File: config.mk
export PLATFORM = asap7
export DESIGN_NAME = non_blocking_cache
export DESIGN_NICKNAME = d
export VERILOG_FILES = /design/src/rtl/non_blocking_cache.sv
export SDC_FILE = /design/constraint.sdc
export NUM_CORES = 1
export LEC_CHECK = 0
export BUFFER_PORTS_ARGS = -buffer_cell BUFx2_ASAP7_75t_R
export CORE_MARGIN = 1.5
export CORE_UTILIZATION = 50
export CORNER = BC
export DETAILED_ROUTE_END_ITERATION = 12
export HOLD_SLACK_MARGIN = 12.0
export PLACE_DENSITY = 0.67
export REMOVE_ABC_BUFFERS = 1
export SYNTH_ARGS = -nofsm -noshare
export SYNTH_HDL_FRONTEND = slang
export SYNTH_SLANG_ARGS = --single-unit
export TNS_END_PERCENT = 10
File: constraint.sdc
# times in ps, capacitances in fF
create_clock -name clk -period 725 [get_ports clk]
set_input_delay 36.25 -clock clk [delete_from_list [all_inputs] [get_ports clk]]
set_output_delay 36.25 -clock clk [all_outputs]
set_load 2 [all_outputs]
File: src/rtl/non_blocking_cache.sv
// Direct-mapped, read-only, non-blocking cache: hits answer in one cycle, misses
// park in a small MSHR file and fill back out of order when memory returns by op ID.

module dm_cache #(
  parameter int DATA_WIDTH  = 32,
  parameter int ADDR_WIDTH  = 16,
  parameter int NUM_BLOCKS  = 8,
  parameter int NUM_OPS     = 32,
  parameter int BLOCK_DEPTH = 64,
  parameter int NUM_MISSES  = 4
) (
  input  logic                       clk,
  input  logic                       reset,
  input  logic                       read_enable,
  input  logic [ADDR_WIDTH-1:0]      read_address,
  input  logic [$clog2(NUM_OPS)-1:0] read_op,
  output logic [DATA_WIDTH-1:0]      data_out,
  output logic [$clog2(NUM_OPS)-1:0] op_out,
  output logic                       hit,
  output logic                       miss,
  output logic                       stall,
  input  logic [DATA_WIDTH-1:0]      mm_ret_data,
  input  logic [$clog2(NUM_OPS)-1:0] mm_ret_op,
  input  logic                       mm_ret_valid,
  output logic [ADDR_WIDTH-1:0]      mm_req,
  output logic [$clog2(NUM_OPS)-1:0] mm_req_op,
  output logic                       mm_req_valid
);

  localparam int IDXW  = $clog2(NUM_BLOCKS);
  localparam int OPW   = $clog2(NUM_OPS);
  localparam int TAGW  = ADDR_WIDTH - IDXW;
  localparam int SLOTW = (NUM_MISSES > 1) ? $clog2(NUM_MISSES) : 1;
  localparam int RUNW  = $clog2(BLOCK_DEPTH + 2);

  logic [NUM_BLOCKS-1:0] line_valid;
  logic [TAGW-1:0]       line_tag  [NUM_BLOCKS];
  logic [DATA_WIDTH-1:0] line_data [NUM_BLOCKS];
  logic [OPW-1:0]        BLOCK_ops [NUM_BLOCKS];

  logic [NUM_MISSES-1:0] mshr_valid;
  logic [ADDR_WIDTH-1:0] mshr_addr [NUM_MISSES];
  logic [OPW-1:0]        mshr_op   [NUM_MISSES];

  logic                  received_request;
  logic [IDXW-1:0]       w_index;

  logic                  req_pending;
  logic [ADDR_WIDTH-1:0] req_addr;
  logic [OPW-1:0]        req_op;

  logic                  ret_pending;
  logic [DATA_WIDTH-1:0] ret_data;
  logic [OPW-1:0]        ret_op;
  logic [RUNW-1:0]       ret_run;

  logic [IDXW-1:0]       req_index;
  logic [TAGW-1:0]       req_tag;
  logic                  lookup_hit;
  logic                  alloc_found;
  logic [SLOTW-1:0]      alloc_slot;
  logic                  fill_found;
  logic [SLOTW-1:0]      fill_slot;
  logic [ADDR_WIDTH-1:0] fill_addr;
  logic [IDXW-1:0]       fill_index;
  logic [TAGW-1:0]       fill_tag;
  logic                  do_fill;

  assign req_index  = read_address[IDXW-1:0];
  assign req_tag    = read_address[ADDR_WIDTH-1:IDXW];
  assign lookup_hit = line_valid[req_index] && (line_tag[req_index] == req_tag);

  assign fill_addr  = mshr_addr[fill_slot];
  assign fill_index = fill_addr[IDXW-1:0];
  assign fill_tag   = fill_addr[ADDR_WIDTH-1:IDXW];
  assign do_fill    = ret_pending && fill_found;

  assign mm_req_valid = received_request;

  // Both searches scan downwards so the lowest qualifying entry wins.
  always_comb begin
    alloc_found = 1'b0;
    alloc_slot  = '0;
    fill_found  = 1'b0;
    fill_slot   = '0;
    for (int i = NUM_MISSES - 1; i >= 0; i--) begin
      if (!mshr_valid[i]) begin
        alloc_found = 1'b1;
        alloc_slot  = SLOTW'(i);
      end
      if (mshr_valid[i] && (mshr_op[i] == ret_op)) begin
        fill_found = 1'b1;
        fill_slot  = SLOTW'(i);
      end
    end
  end

  always_ff @(posedge clk) begin
    if (reset) begin
      line_valid       <= '0;
      mshr_valid       <= '0;
      hit              <= 1'b0;
      miss             <= 1'b0;
      stall            <= 1'b0;
      data_out         <= '0;
      op_out           <= '0;
      mm_req           <= '0;
      mm_req_op        <= '0;
      received_request <= 1'b0;
      req_pending      <= 1'b0;
      req_addr         <= '0;
      req_op           <= '0;
      ret_pending      <= 1'b0;
      ret_data         <= '0;
      ret_op           <= '0;
      ret_run          <= '0;
      w_index          <= '0;
      for (int b = 0; b < NUM_BLOCKS; b++) begin
        line_tag[b]  <= '0;
        line_data[b] <= '0;
        BLOCK_ops[b] <= '0;
      end
      for (int m = 0; m < NUM_MISSES; m++) begin
        mshr_addr[m] <= '0;
        mshr_op[m]   <= '0;
      end
    end else begin
      hit         <= 1'b0;
      miss        <= 1'b0;
      stall       <= 1'b0;
      data_out    <= '0;
      op_out      <= '0;
      req_pending <= 1'b0;

      if (read_enable) begin
        if (lookup_hit) begin
          hit      <= 1'b1;
          data_out <= line_data[req_index];
          op_out   <= read_op;
        end else begin
          miss <= 1'b1;
          if (alloc_found) begin
            mshr_valid[alloc_slot] <= 1'b1;
            mshr_addr[alloc_slot]  <= read_address;
            mshr_op[alloc_slot]    <= read_op;
            req_pending            <= 1'b1;
            req_addr               <= read_address;
            req_op                 <= read_op;
          end else begin
            stall <= 1'b1;
          end
        end
      end

      // Memory request goes out the cycle after the miss was recorded.
      received_request <= req_pending;
      if (req_pending) begin
        mm_req    <= req_addr;
        mm_req_op <= req_op;
      end

      ret_pending <= mm_ret_valid;
      ret_data    <= mm_ret_data;
      ret_op      <= mm_ret_op;
      if (!mm_ret_valid)
        ret_run <= '0;
      else if (ret_run != RUNW'(BLOCK_DEPTH + 1))
        ret_run <= ret_run + 1'b1;

      // Allocation only targets free entries and the fill only frees valid ones.
      if (do_fill) begin
        line_valid[fill_index] <= 1'b1;
        line_tag[fill_index]   <= fill_tag;
        line_data[fill_index]  <= ret_data;
        BLOCK_ops[fill_index]  <= ret_op;
        w_index                <= fill_index;
        mshr_valid[fill_slot]  <= 1'b0;
      end
    end
  end

  fill_records_op: assert property (@(posedge clk) disable iff (reset)
    $past(do_fill && !reset) |-> (BLOCK_ops[w_index] == $past(ret_op)));

  return_burst_bounded: assert property (@(posedge clk) disable iff (reset)
    ret_run <= RUNW'(BLOCK_DEPTH));

endmodule

module non_blocking_cache #(
  parameter int DATA_WIDTH  = 32,
  parameter int ADDR_WIDTH  = 16,
  parameter int NUM_BLOCKS  = 8,
  parameter int NUM_OPS     = 32,
  parameter int BLOCK_DEPTH = 64,
  parameter int NUM_MISSES  = 4
) (
  input  logic                       clk,
  input  logic                       reset,
  input  logic                       read_enable,
  input  logic [ADDR_WIDTH-1:0]      read_address,
  input  logic [$clog2(NUM_OPS)-1:0] read_op,
  output logic [DATA_WIDTH-1:0]      data_out,
  output logic [$clog2(NUM_OPS)-1:0] op_out,
  output logic                       hit,
  output logic                       miss,
  output logic                       stall,
  input  logic [DATA_WIDTH-1:0]      mm_ret_data,
  input  logic [$clog2(NUM_OPS)-1:0] mm_ret_op,
  input  logic                       mm_ret_valid,
  output logic [ADDR_WIDTH-1:0]      mm_req,
  output logic [$clog2(NUM_OPS)-1:0] mm_req_op,
  output logic                       mm_req_valid
);

  dm_cache #(
    .DATA_WIDTH (DATA_WIDTH),
    .ADDR_WIDTH (ADDR_WIDTH),
    .NUM_BLOCKS (NUM_BLOCKS),
    .NUM_OPS    (NUM_OPS),
    .BLOCK_DEPTH(BLOCK_DEPTH),
    .NUM_MISSES (NUM_MISSES)
  ) DM_CACHE (
    .clk         (clk),
    .reset       (reset),
    .read_enable (read_enable),
    .read_address(read_address),
    .read_op     (read_op),
    .data_out    (data_out),
    .op_out      (op_out),
    .hit         (hit),
    .miss        (miss),
    .stall       (stall),
    .mm_ret_data (mm_ret_data),
    .mm_ret_op   (mm_ret_op),
    .mm_ret_valid(mm_ret_valid),
    .mm_req      (mm_req),
    .mm_req_op   (mm_req_op),
    .mm_req_valid(mm_req_valid)
  );

endmodule

# Word level (Yosys, flattened, before mapping)
# Memories as Yosys holds them, arrays and structs flattened. A register that Yosys moved wholly into a read port is not among the register bits.
# Cells that the tools add are included.
# classes
order_cmp	7
eq_ne	5
mux	54
bitwise_logic	6
n_reduce_logical	17
# op_table
op	count
32-bit 2-to-1 mux	1
32-bit OR reduction	1
1-bit 2-to-1 mux	29
5-bit equality test	4
2-bit 2-to-1 mux	10
4-bit 2-to-1 mux	5
16-bit 2-to-1 mux	1
16-bit OR reduction	1
13-bit equality test	1
13-bit 2-to-1 mux	1
13-bit OR reduction	1
1-bit logical AND	9
3-bit by 4-bit < comparator with 1-bit output, second input constant	2
8-bit OR	1
2-bit by 3-bit < comparator with 1-bit output, second input constant	2
3-bit 2-to-1 mux	2
3-bit OR reduction	2
5-bit 2-to-1 mux	1
5-bit OR reduction	1
4-bit AND	1
1-bit demux with 2-bit select	2
2-bit by 1-bit >= comparator with 1-bit output, second input constant	2
4-bit NOT	1
4-bit OR	1
6 further kinds	7
# word_totals
reg_bits	102
ram_bits	444
in_bits	62
n_memories	4
# memory_table
name	words	word_bits	read_ports	rd_clocked_by_memory_dff	write_ports	line	text
DM_CACHE.line_data	8	32	1	1	8	38	logic [DATA_WIDTH-1:0] line_data [NUM_BLOCKS];
DM_CACHE.line_tag	8	13	1	0	8	37	logic [TAGW-1:0] line_tag [NUM_BLOCKS];
DM_CACHE.mshr_addr	4	16	1	0	4	42	logic [ADDR_WIDTH-1:0] mshr_addr [NUM_MISSES];
DM_CACHE.mshr_op	4	5	4	0	4	43	logic [OPW-1:0] mshr_op [NUM_MISSES];

# Logic depth before layout (Yosys ltp)
# Gate-level depths: netlist of the first run.
# logic_depth
depth_word	15
depth_mapped	13

# Worst setup path before layout of the first run
# No wires, ideal clock.
# synth_path
kind	register to register
start	register DM_CACHE.ret_op[4]
end	memory DM_CACHE.line_tag[5][0] (netlist name)
setup_time_ps	15.1
arrival_time_ps	307.3
required_time_ps	709.9
slack_ps	402.6
path_stages_with_launch	13
n_path_buf	3
synth_period_minus_slack_ps	322.4
cell_sequence	DFFHQNx1 -> XOR2x2 -> OR4x1 -> OR3x2 -> AO21x2 -> BUFx3 -> AOI21x1 -> AO22x2 -> AND4x1 -> BUFx4f -> BUFx4f -> AO21x1 -> OA21x2
# synth_rtl
item	line	text
from (decl)	54	logic [OPW-1:0] ret_op;
from (signal assigned)	164	ret_op <= mm_ret_op;
to (decl)	37	

==> flow_summary.toml, run 1 <==
[sta]
fin_ws_ps = 170.6
min_period_ps = 554.4
fin_skew_ps = 11.32
setup_viol = 0
slew_headroom_pct = -22.20
fmaxAchievable_mhz = 1804
rsz0062_at_grt = "false"
setup-tns-final_ps = 0
slew_violations = 134
tightestPinTransition_ps = 391.0
hold_violations = 0
final.period_utilization_pct = 76.47

[floorplanning]
die_w_um = 30.65
dieArea_um2 = 939.4
initial_core_util_pct = 50.80
ios = 124
coreArea_um2 = 752.5
rows = 101
dieHeight_um = 30.65

[grt]
busiest_layer = "M2"
grt_pass1_vias = 23890
grt_max_degree = 140
grt_pass1_wl_um = 13180
track_usage_pct = 10.75
m4_usage_pct = 1.659
globalRoutem2Util_pct = 26.43
grt_overflow_total = 0
use_m3_pct = 22.77

[route]
drc = 0
vias_per_cell = 8.147
drt_iter0_markers = 710
drt_pass1_iterations = 4
postRouteAntennaNets = 0
route.vias.total = 26480
routedWlPerCell_um = 2.663
wirelength_um = 8656

[run_status]
violations = "slew limit"
outcome = "finished, violations left"

[flow_run]
drv_cap = 0

[clock_tree]
ctsResizeCount = 0
cts-root-buf = "BUFx8"
htree_levels = 1
insertion_delay_ps = 84
cts.sinks = 578
cts_tree = "done"
path_clk_slew_ps = 17
post-cts-setup-buffers = 0
cts_hold_buffers = 274
numCtsBuffers = 30
clk_path_buf_depth = 3

[setup_path]
regToRegEndpoint = "DM_CACHE.line_tag[2][8]"
cp_max_fo = 42
required_ps = 794
cp_common_cell = "AND2x2"
path_cells = "INVx1 > AND2x2 > NAND2x1 > AND2x2 > AOI21x1 > AO22x2 > OR4x2 > BUFx3 > OAI21x1 > OA21x2"
cp_slowest_stage_delay_ps = 93
startpoint_type = "flop"
rr_startpoint = "DM_CACHE.mshr_valid[0]"
rr_worst_depth = 10
path_class = "flop to flop"
endpoint_kind = "flop"
crit_slowest_cell = "DFFHQNx1"
path_delay_family = "simple AND/OR/NAND/NOR gates"
crit_arrival_ps = 623
worst-path-buf-inv = 2
reg2reg_slack_ps = 171

[power]
peakVddDrop_mv = 3.183
p_per_area_nw_per_um2 = 5850
leakagePower_nw = 261.3

[place]
dp_hpwl_um = 4849
port_buffers = 123
place_ws_ps = 199.1
gp_congestion = 0.5480

[logic_synthesis]
ys_types = 39
yosysMostFrequentCell = "DFFHQNx1"
synthTopCellsByCount = "DFFHQNx1, OAI21x1, OR3x1, AO21x1, BUFx2"
synth_seq_cells = 578
syn_area_um2 = 382.3
async_reset_ff_share_pct = 0
yosysSeqAreaShare_pct = 44.09
ys_warn_count = 1
synth_area_per_cell_um2 = 0.1365
netlist_top_cells_area = "DFFHQNx1, OAI21x1, OR3x1, AO21x1, OA211x2"
yosys.area.top_type_share_pct = 44.09
synth_flop_cell = "DFFHQNx1"
synth_cells = 2800
yosysTopAreaCell = "DFFHQNx1"

[cells_and_area]
layout-drive-gt1-share_pct = 33.40
nNetsFinal = 3035
area_delta_synth_final_pct = 7.762
num_antenna_cells = 0
fillers = 3664

[hold_path]
worstHoldEndpoint = "DM_CACHE.ret_data[12]"
hold_depth = 6
min_from = "mm_ret_data[12]"
hold_class = "primary input to flop"
[cell families (layout without fill, tap and decap cells)]
logic type	count (synthesis)	after routing	synth area share [%]
compound gates	980	980	28.92
flops	578	578	44.09
buf+inv	471	668	8.296
xor+xnor	23	23	0.9688
simple gates	748	748	17.73
[worst min-delay path, stage by stage]
cell and delay, ps:
BUFx2 10, BUFx2 12, BUFx2 12, BUFx2 12, AND2x2 14, BUFx2 14
[cells in the final DEF (no fill, tap or decap), drive strengths merged, types with 22 or more instances in the layout]
master	netlist	layout
AND2	122	122
AND3	78	78
AO21	239	239
AO22	25	25
AO32	22	22
AOI21	24	24
AOI211	67	67
BUF	283	469
DFFHQN	578	578
INV	188	197
NAND2	75	75
NOR2	82	82
NOR3	23	23
OA21	132	132
OA211	142	142
OAI21	321	321
OR2	64	64
OR3	272	272
[cell type report]
| class | count | area, µm² | area share (%) |
|---|---|---|---|
| clock inverters | 11 | 1.720 | 0.4177 |
| clock buffers | 45 | 11.90 | 2.888 |
| multi-input cells | 1751 | 182.1 | 44.21 |
| inverters | 188 | 8.267 | 2.007 |
| flip-flops and latches | 578 | 168.5 | 40.92 |
| repair buffers | 424 | 32.02 | 7.773 |
| well taps | 253 | 7.377 | 1.791 |
[registers in the layout (all words and copies together) (netlist names), 4 cells and up]
register	flops
DM_CACHE.ret_op	5
DM_CACHE.mm_req	16
DM_CACHE.mm_req_op	5
DM_CACHE.req_op	5
DM_CACHE.ret_data	32
DM_CACHE.op_out	5
DM_CACHE.req_addr	16
DM_CACHE.mshr_op	20
DM_CACHE.line_valid	8
DM_CACHE.line_data	256
DM_CACHE.mshr_valid	4
DM_CACHE.data_out	32
DM_CACHE.line_tag	104
DM_CACHE.mshr_addr	64
[report_power, final]
group	internal, mW	switching [mW]
combinational	0.109	0.122
sequential	1.22	0.0269
clock	0.483	0.448
total	1.81	0.597
[how the worst max path moves through the flow]
stage / startpoint / end / depth (start not counted)
2_1_floorplan: read_address[0] / DM_CACHE.mshr_addr[2][0] / 9
3_3_place_gp: read_address[1] / DM_CACHE.mshr_addr[2][11] / 11
3_5_place_dp: read_address[1] / DM_CACHE.mshr_addr[2][11] / 11
4_1_cts: DM_CACHE.mshr_valid[0] / DM_CACHE.line_tag[2][8] / 10
5_1_grt: DM_CACHE.mshr_valid[0] / DM_CACHE.line_tag[2][11] / 10
6_report: DM_CACHE.mshr_valid[0] / DM_CACHE.line_tag[2][8] / 10
[metrics by stage]
stage / std cells / util [%] / power (mW) / hold WS, ps / cell area, µm²
after CTS: 3249 / 54.70 / 2.414 / 13.55 / 411.6
after global placement: 2919 / 50.24 / 1.486 / 36.25 / 378.0
after global routing: 3250 / 54.74 / 2.454 / 13.12 / 411.9
after detailed placement: 2919 / 50.24 / 1.487 / 36.39 / 378.0
after floorplan: 2517 / - / 1.420 / 31.46 / 358.8
final: 3250 / 54.74 / 2.410 / 16.68 / 411.9
[metal layers]
layer,vias to the layer above,routed length [µm]
M7,-,0
M6,0,0
M5,0,137
M4,115,821
M3,1539,4315
M2,14820,3382
M1,10000,-
(Power assumes the default switching activity.)
==> run 2: changes to the inputs <==
- clock period: 725 -> 530 ps (I/O delays scaled with it)
==> flow_summary.toml, run 2 (synthesis results as in run 1) <==
[run_status]
outcome = "completed"

[sta]
slew_headroom_pct = 26.78
min_period_ps = 442.1
fin_skew_ps = 11.17
setup_viol = 0
final.period_utilization_pct = 83.41
hold_violations = 0
slew_violations = 0
rsz0062_at_grt = "false"
fmaxAchievable_mhz = 2262
tightestPinTransition_ps = 234.3
setup-tns-final_ps = 0

[grt]
grt_pass1_wl_um = 13430
grt_pass1_vias = 24630
grt_max_degree = 118
track_usage_pct = 10.98
grt_overflow_total = 0

[cells_and_area]
area_delta_synth_final_pct = 9.539
num_antenna_cells = 0
nNetsFinal = 3115
final_cell_mix = "DFFHQNx1, BUFx2, OAI21x1"
final_common_cell = "DFFHQNx1"
layout-drive-gt1-share_pct = 35.13
reg_top3 = "DM_CACHE.line_data (256), DM_CACHE.line_tag (104), DM_CACHE.mshr_addr (64)"
instances_no_fill = 3330
largest_reg_flops = 256
top_register = "DM_CACHE.line_data"

[power]
leakagePower_nw = 267.5
power.net_switching_mw = 0.8126
power.share.clock_pct = 39.1
peakVddDrop_mv = 4.256
p_per_area_nw_per_um2 = 7973
comb_power_share_pct = 9.8
finalPower_mw = 3.338
internal-power_mw = 2.525
seqPwrFrac_pct = 51.1
swShare_pct = 24.34

[clock_tree]
cts.sinks = 578
numCtsBuffers = 31
clk_path_buf_depth = 3
cts-root-buf = "BUFx8"
post-cts-setup-buffers = 0
cts_hold_buffers = 329
insertion_delay_ps = 85
cts_tree = "done"
ctsResizeCount = 0
path_clk_slew_ps = 15
htree_levels = 1

[floorplanning]
die_w_um = 30.65
dieArea_um2 = 939.4
ios = 124
dieHeight_um = 30.65
initial_core_util_pct = 50.80
rows = 101
coreArea_um2 = 752.5

[setup_path]
critPathLaunch = "DM_CACHE.ret_op[4]"
rr_worst_depth = 9
regToRegEndpoint = "DM_CACHE.line_data[0][14]"
reg2reg_slack_ps = 88
cp_max_fo = 36
rr_startpoint = "DM_CACHE.ret_op[4]"
path_class = "flop to flop"
crit_end = "DM_CACHE.line_data[0][14]"
endpoint_kind = "flop"
crit_arrival_ps = 505
startpoint_type = "flop"
required_ps = 593

[flow_run]
drv_cap = 0

[route]
drt_pass1_iterations = 4
route.vias.total = 27060
wirelength_um = 8840
wl_m3_um = 4379
drt_iter0_markers = 636
routedWlPerCell_um = 2.655
drc = 0
wl_m4_um = 860
postRouteAntennaNets = 0
vias_per_cell = 8.127
top_layer_used = "M5"
drt-m2-wl_um = 3441

[place]
gp_congestion = 0.5552
dpl.cell_count = 2944
dp_hpwl_um = 5081
port_buffers = 123

[hold_path]
hold_class = "primary input to flop"
run 2: stage by stage:
stage | instance area (µm²) | util, % | setup slack (ps) | hold slack [ps]
after CTS | 418.7 | 55.65 | 98.35 | 12.14
after detailed placement | 380.7 | 50.59 | 109.9 | 36.49
after floorplan | 358.8 | - | 17.22 | 21.71
after global routing | 418.7 | 55.65 | 84.77 | 13.22
after global placement | 380.7 | 50.59 | 112.6 | 36.16
final | 418.7 | 55.65 | 87.94 | 15.42
run 2: cell type report:
| class | count | area (µm²) |
|---|---|---|
| Sequential cell | 578 | 168.5 |
| Multi-Input combinational cell | 1751 | 182.1 |
| Fill cell | 3687 | 333.8 |
| Inverter | 188 | 8.267 |
| Tap cell | 253 | 7.377 |
| Clock buffer | 51 | 12.87 |
| Timing Repair Buffer | 503 | 38.36 |
| Clock inverter | 6 | 1.196 |
run 2: per-layer routing:
metal	GRT usage, %	vias up
M5	1.311	0
M1	-	10160
M4	1.983	132
M6	0	0
M2	26.70	15210
M3	23.21	1562
M7	0	-
run 2: worst min path at each step:
stage          cells after the start                   start                      to  slack [ps]
3_5_place_dp                       1  DM_CACHE.line_valid[7]  DM_CACHE.line_valid[7]          36
6_report                           7         mm_ret_data[17]   DM_CACHE.ret_data[17]          15
5_1_grt                            7         mm_ret_data[12]   DM_CACHE.ret_data[12]          13
2_1_floorplan                      1                   reset   DM_CACHE.mm_req_valid          22
4_1_cts                            7            mm_ret_op[0]      DM_CACHE.ret_op[0]          12
3_3_place_gp                       1  DM_CACHE.line_valid[3]  DM_CACHE.line_valid[3]          36
run 2: power groups by stage:
stage               sequential (mW)  combinational, mW  clock [mW]
finish                         1.71              0.327        1.30
global route                   1.71              0.340        1.36
CTS                            1.71              0.324        1.31
detailed placement             1.76              0.271           0
global placement               1.76              0.269           0
floorplan                      1.76              0.182           0
run 2: critical path, stage by stage (launching register included):
cell	delay (ps)
DFFHQNx1	52
XOR2x2	28
OR4x1	26
OR3x2	31
AO21x2	49
AO21x1	31
AO22x2	29
OR4x2	85
BUFx3	47
OAI21x1	12
==> run 3: changes to the inputs <==
- ABC_AREA: not set -> 1
- clock period: 530 -> 460 ps (I/O delays scaled with it)
==> flow_summary.toml, run 3 <==
[run_status]
outcome = "completed"

[place]
port_buffers = 123
dp_hpwl_um = 5885
dpl.cell_count = 3292
place_ws_ps = 33.70
gp_congestion = 0.5459

[setup_path]
cp_max_fo = 40
worst-path-buf-inv = 2
regToRegEndpoint = "DM_CACHE.line_data[2][24]"
cp_slowest_stage_delay_ps = 51
crit_cells = 13
cp_common_cell = "NAND2x1"
required_ps = 524
startpoint_type = "flop"
path_delay_family = "simple AND/OR/NAND/NOR gates"
rr_worst_depth = 13
endpoint_kind = "flop"
path_class = "flop to flop"
path_cells = "XNOR2x2 > AND3x1 > NAND2x1 > NAND2x1 > NAND2x1 > NAND2x1 > NAND2x1 > INVx1 > OAI21x1 > NAND3x2 > OAI21x1 > BUFx6f > OAI21x1"
crit_arrival_ps = 497
reg2reg_slack_ps = 27
rr_startpoint = "DM_CACHE.ret_op[0]"
crit_slowest_cell = "DFFHQNx1"

[clock_tree]
insertion_delay_ps = 85
post-cts-setup-buffers = 0
cts.sinks = 578
numCtsBuffers = 31
htree_levels = 1
cts_hold_buffers = 360
clk_path_buf_depth = 3
cts_tree = "done"
path_clk_slew_ps = 14
cts-root-buf = "BUFx8"
ctsResizeCount = 0

[grt]
grt_overflow_total = 0
grt_max_degree = 106
m4_usage_pct = 1.583
grt_pass1_vias = 27180
grt_pass1_wl_um = 15020
globalRoutem2Util_pct = 27.29
use_m3_pct = 23.38
busiest_layer = "M2"
track_usage_pct = 11.10

[logic_synthesis]
synth_area_per_cell_um2 = 0.1405
synth_seq_cells = 578
synth_cells = 3075
yosysSeqAreaShare_pct = 39.00
syn_area_um2 = 432.1
ys_types = 33
ys_warn_count = 1
async_reset_ff_share_pct = 0
yosysTopAreaCell = "DFFHQNx1"
yosysMostFrequentCell = "DFFHQNx1"
synth_flop_cell = "DFFHQNx1"
yosys.area.top_type_share_pct = 39.00
synthTopCellsByCount = "DFFHQNx1, OAI21x1, NAND3x1, INVx1, BUFx2"
netlist_top_cells_area = "DFFHQNx1, NAND3x1, OAI21x1, NAND2x1, BUFx2"

[sta]
slew_violations = 0
min_period_ps = 432.6
fin_skew_ps = 11.53
tightestPinTransition_ps = 277.3
slew_headroom_pct = 13.33
fin_ws_ps = 27.38
rsz0062_at_grt = "false"
final.period_utilization_pct = 94.05
fmaxAchievable_mhz = 2311
hold_violations = 0
setup_viol = 0

[power]
internal-power_mw = 2.938
seqPwrFrac_pct = 48.1
swShare_pct = 27.52
p_per_area_nw_per_um2 = 8461
peakVddDrop_mv = 8.287
leakagePower_nw = 286.9
power.share.clock_pct = 36.9
comb_power_share_pct = 15.0
power.net_switching_mw = 1.116

[floorplanning]
rows = 108
die_w_um = 32.40
dieArea_um2 = 1050
coreArea_um2 = 856.6
dieHeight_um = 32.40
ios = 124
initial_core_util_pct = 50.45

[hold_path]
min_from = "read_address[2]"
hold_class = "primary input to flop"
worstHoldEndpoint = "DM_CACHE.req_addr[2]"
hold_depth = 5

[cells_and_area]
num_antenna_cells = 0
area_delta_synth_final_pct = 10.88
final_common_cell = "DFFHQNx1"
largest_reg_flops = 256
top_register = "DM_CACHE.line_data"
multiInputGateArea_um2 = 232.2
reg_top3 = "DM_CACHE.line_data (256), DM_CACHE.line_tag (104), DM_CACHE.mshr_addr (64)"
final_cell_mix = "DFFHQNx1, OAI21x1, BUFx2"
regArea_um2 = 168.5
instances_no_fill = 3710
nNetsFinal = 3477
layout-drive-gt1-share_pct = 27.94
fillers = 4258

[route]
drc = 0
routedWlPerCell_um = 2.633
wirelength_um = 9769
vias_per_cell = 7.846
drt_pass1_iterations = 6
route.vias.total = 29110
drt_iter0_markers = 505
postRouteAntennaNets = 0

[flow_run]
drv_cap = 0
## run 3: cell count changes in the layout (fill, tap and decap cells not counted), sizes merged, moves of 92 or more
| cell | before | now |
|---|---|---|
| NAND2 | 75 | 171 |
| OA211 | 142 | 22 |
| AO21 | 239 | 147 |
| OAI21 | 321 | 552 |
| NAND3 | 1 | 417 |
| OR3 | 272 | 3 |
## run 3: how the worst max path moves through the flow
stage,startpoint,slack [ps],endpoint
after global routing,DM_CACHE.ret_op[4],18,DM_CACHE.line_tag[4][9]
after floorplan,DM_CACHE.ret_op[4],-529,DM_CACHE.line_data[1][0]
after CTS,DM_CACHE.ret_op[4],37,DM_CACHE.line_tag[4][9]
after detailed placement,read_address[1],34,DM_CACHE.mshr_addr[3][7]
after global placement,read_address[1],42,DM_CACHE.mshr_addr[1][3]
final,DM_CACHE.ret_op[0],27,DM_CACHE.line_data[2][24]
## run 3: metrics by stage
step	cell area [µm²]	util (%)	hold slack [ps]	total power [mW]	setup TNS, ps
after floorplan	411.9	-	18.21	2.418	-198804
final	479.2	55.94	13.02	4.054	0
after global placement	438.7	51.22	33.94	2.551	0
after detailed placement	438.7	51.22	34.28	2.554	0
after CTS	479.1	55.93	12.41	4.060	0
after global routing	479.2	55.94	12.61	4.136	0
## run 3: cell type report
type / count / share of cell area (%)
repair buffers: 566 / 9.393
flip-flops and latches: 578 / 35.18
clock buffers: 49 / 2.641
clock inverters: 8 / 0.3012
multi-input cells: 1979 / 48.45
inverters: 259 / 2.389
well taps: 271 / 1.649
## run 3: kinds of logic (layout without fill, tap and decap cells)
family	Yosys count	in the layout	share of synthesized area [%]
AND/OR/NAND/NOR	938	938	26.16
XOR/XNOR	21	21	0.7794
flip-flops	578	578	39.00
AO/OA/AOI/OAI	1020	1020	26.72
buffers and inverters	518	882	7.328
## run 3: power groups by stage
stage	Sequential, mW	Combinational, mW	Clock (mW)
final	1.95	0.609	1.49
after global placement	2.01	0.536	0
after floorplan	2.01	0.403	0
after global routing	1.95	0.633	1.55
after detailed placement	2.02	0.539	0
after CTS	1.95	0.607	1.50
## run 3: tightest hold or removal path, cell delays in order
cell and delay [ps]:
BUFx2 10, BUFx2 23, BUFx2 27, NOR2x1 10
AOI211x1 8
## run 3: per-layer routing
layer | routed length (µm) | share of wire, % | up-vias
M2 | 3888 | 40 | 16520
M1 | - | - | 11000
M5 | 189 | 1.9 | 2
M3 | 4855 | 50 | 1433
M6 | 3 | 0.031 | 0
M4 | 831 | 8.5 | 154
M7 | 0 | 0 | -
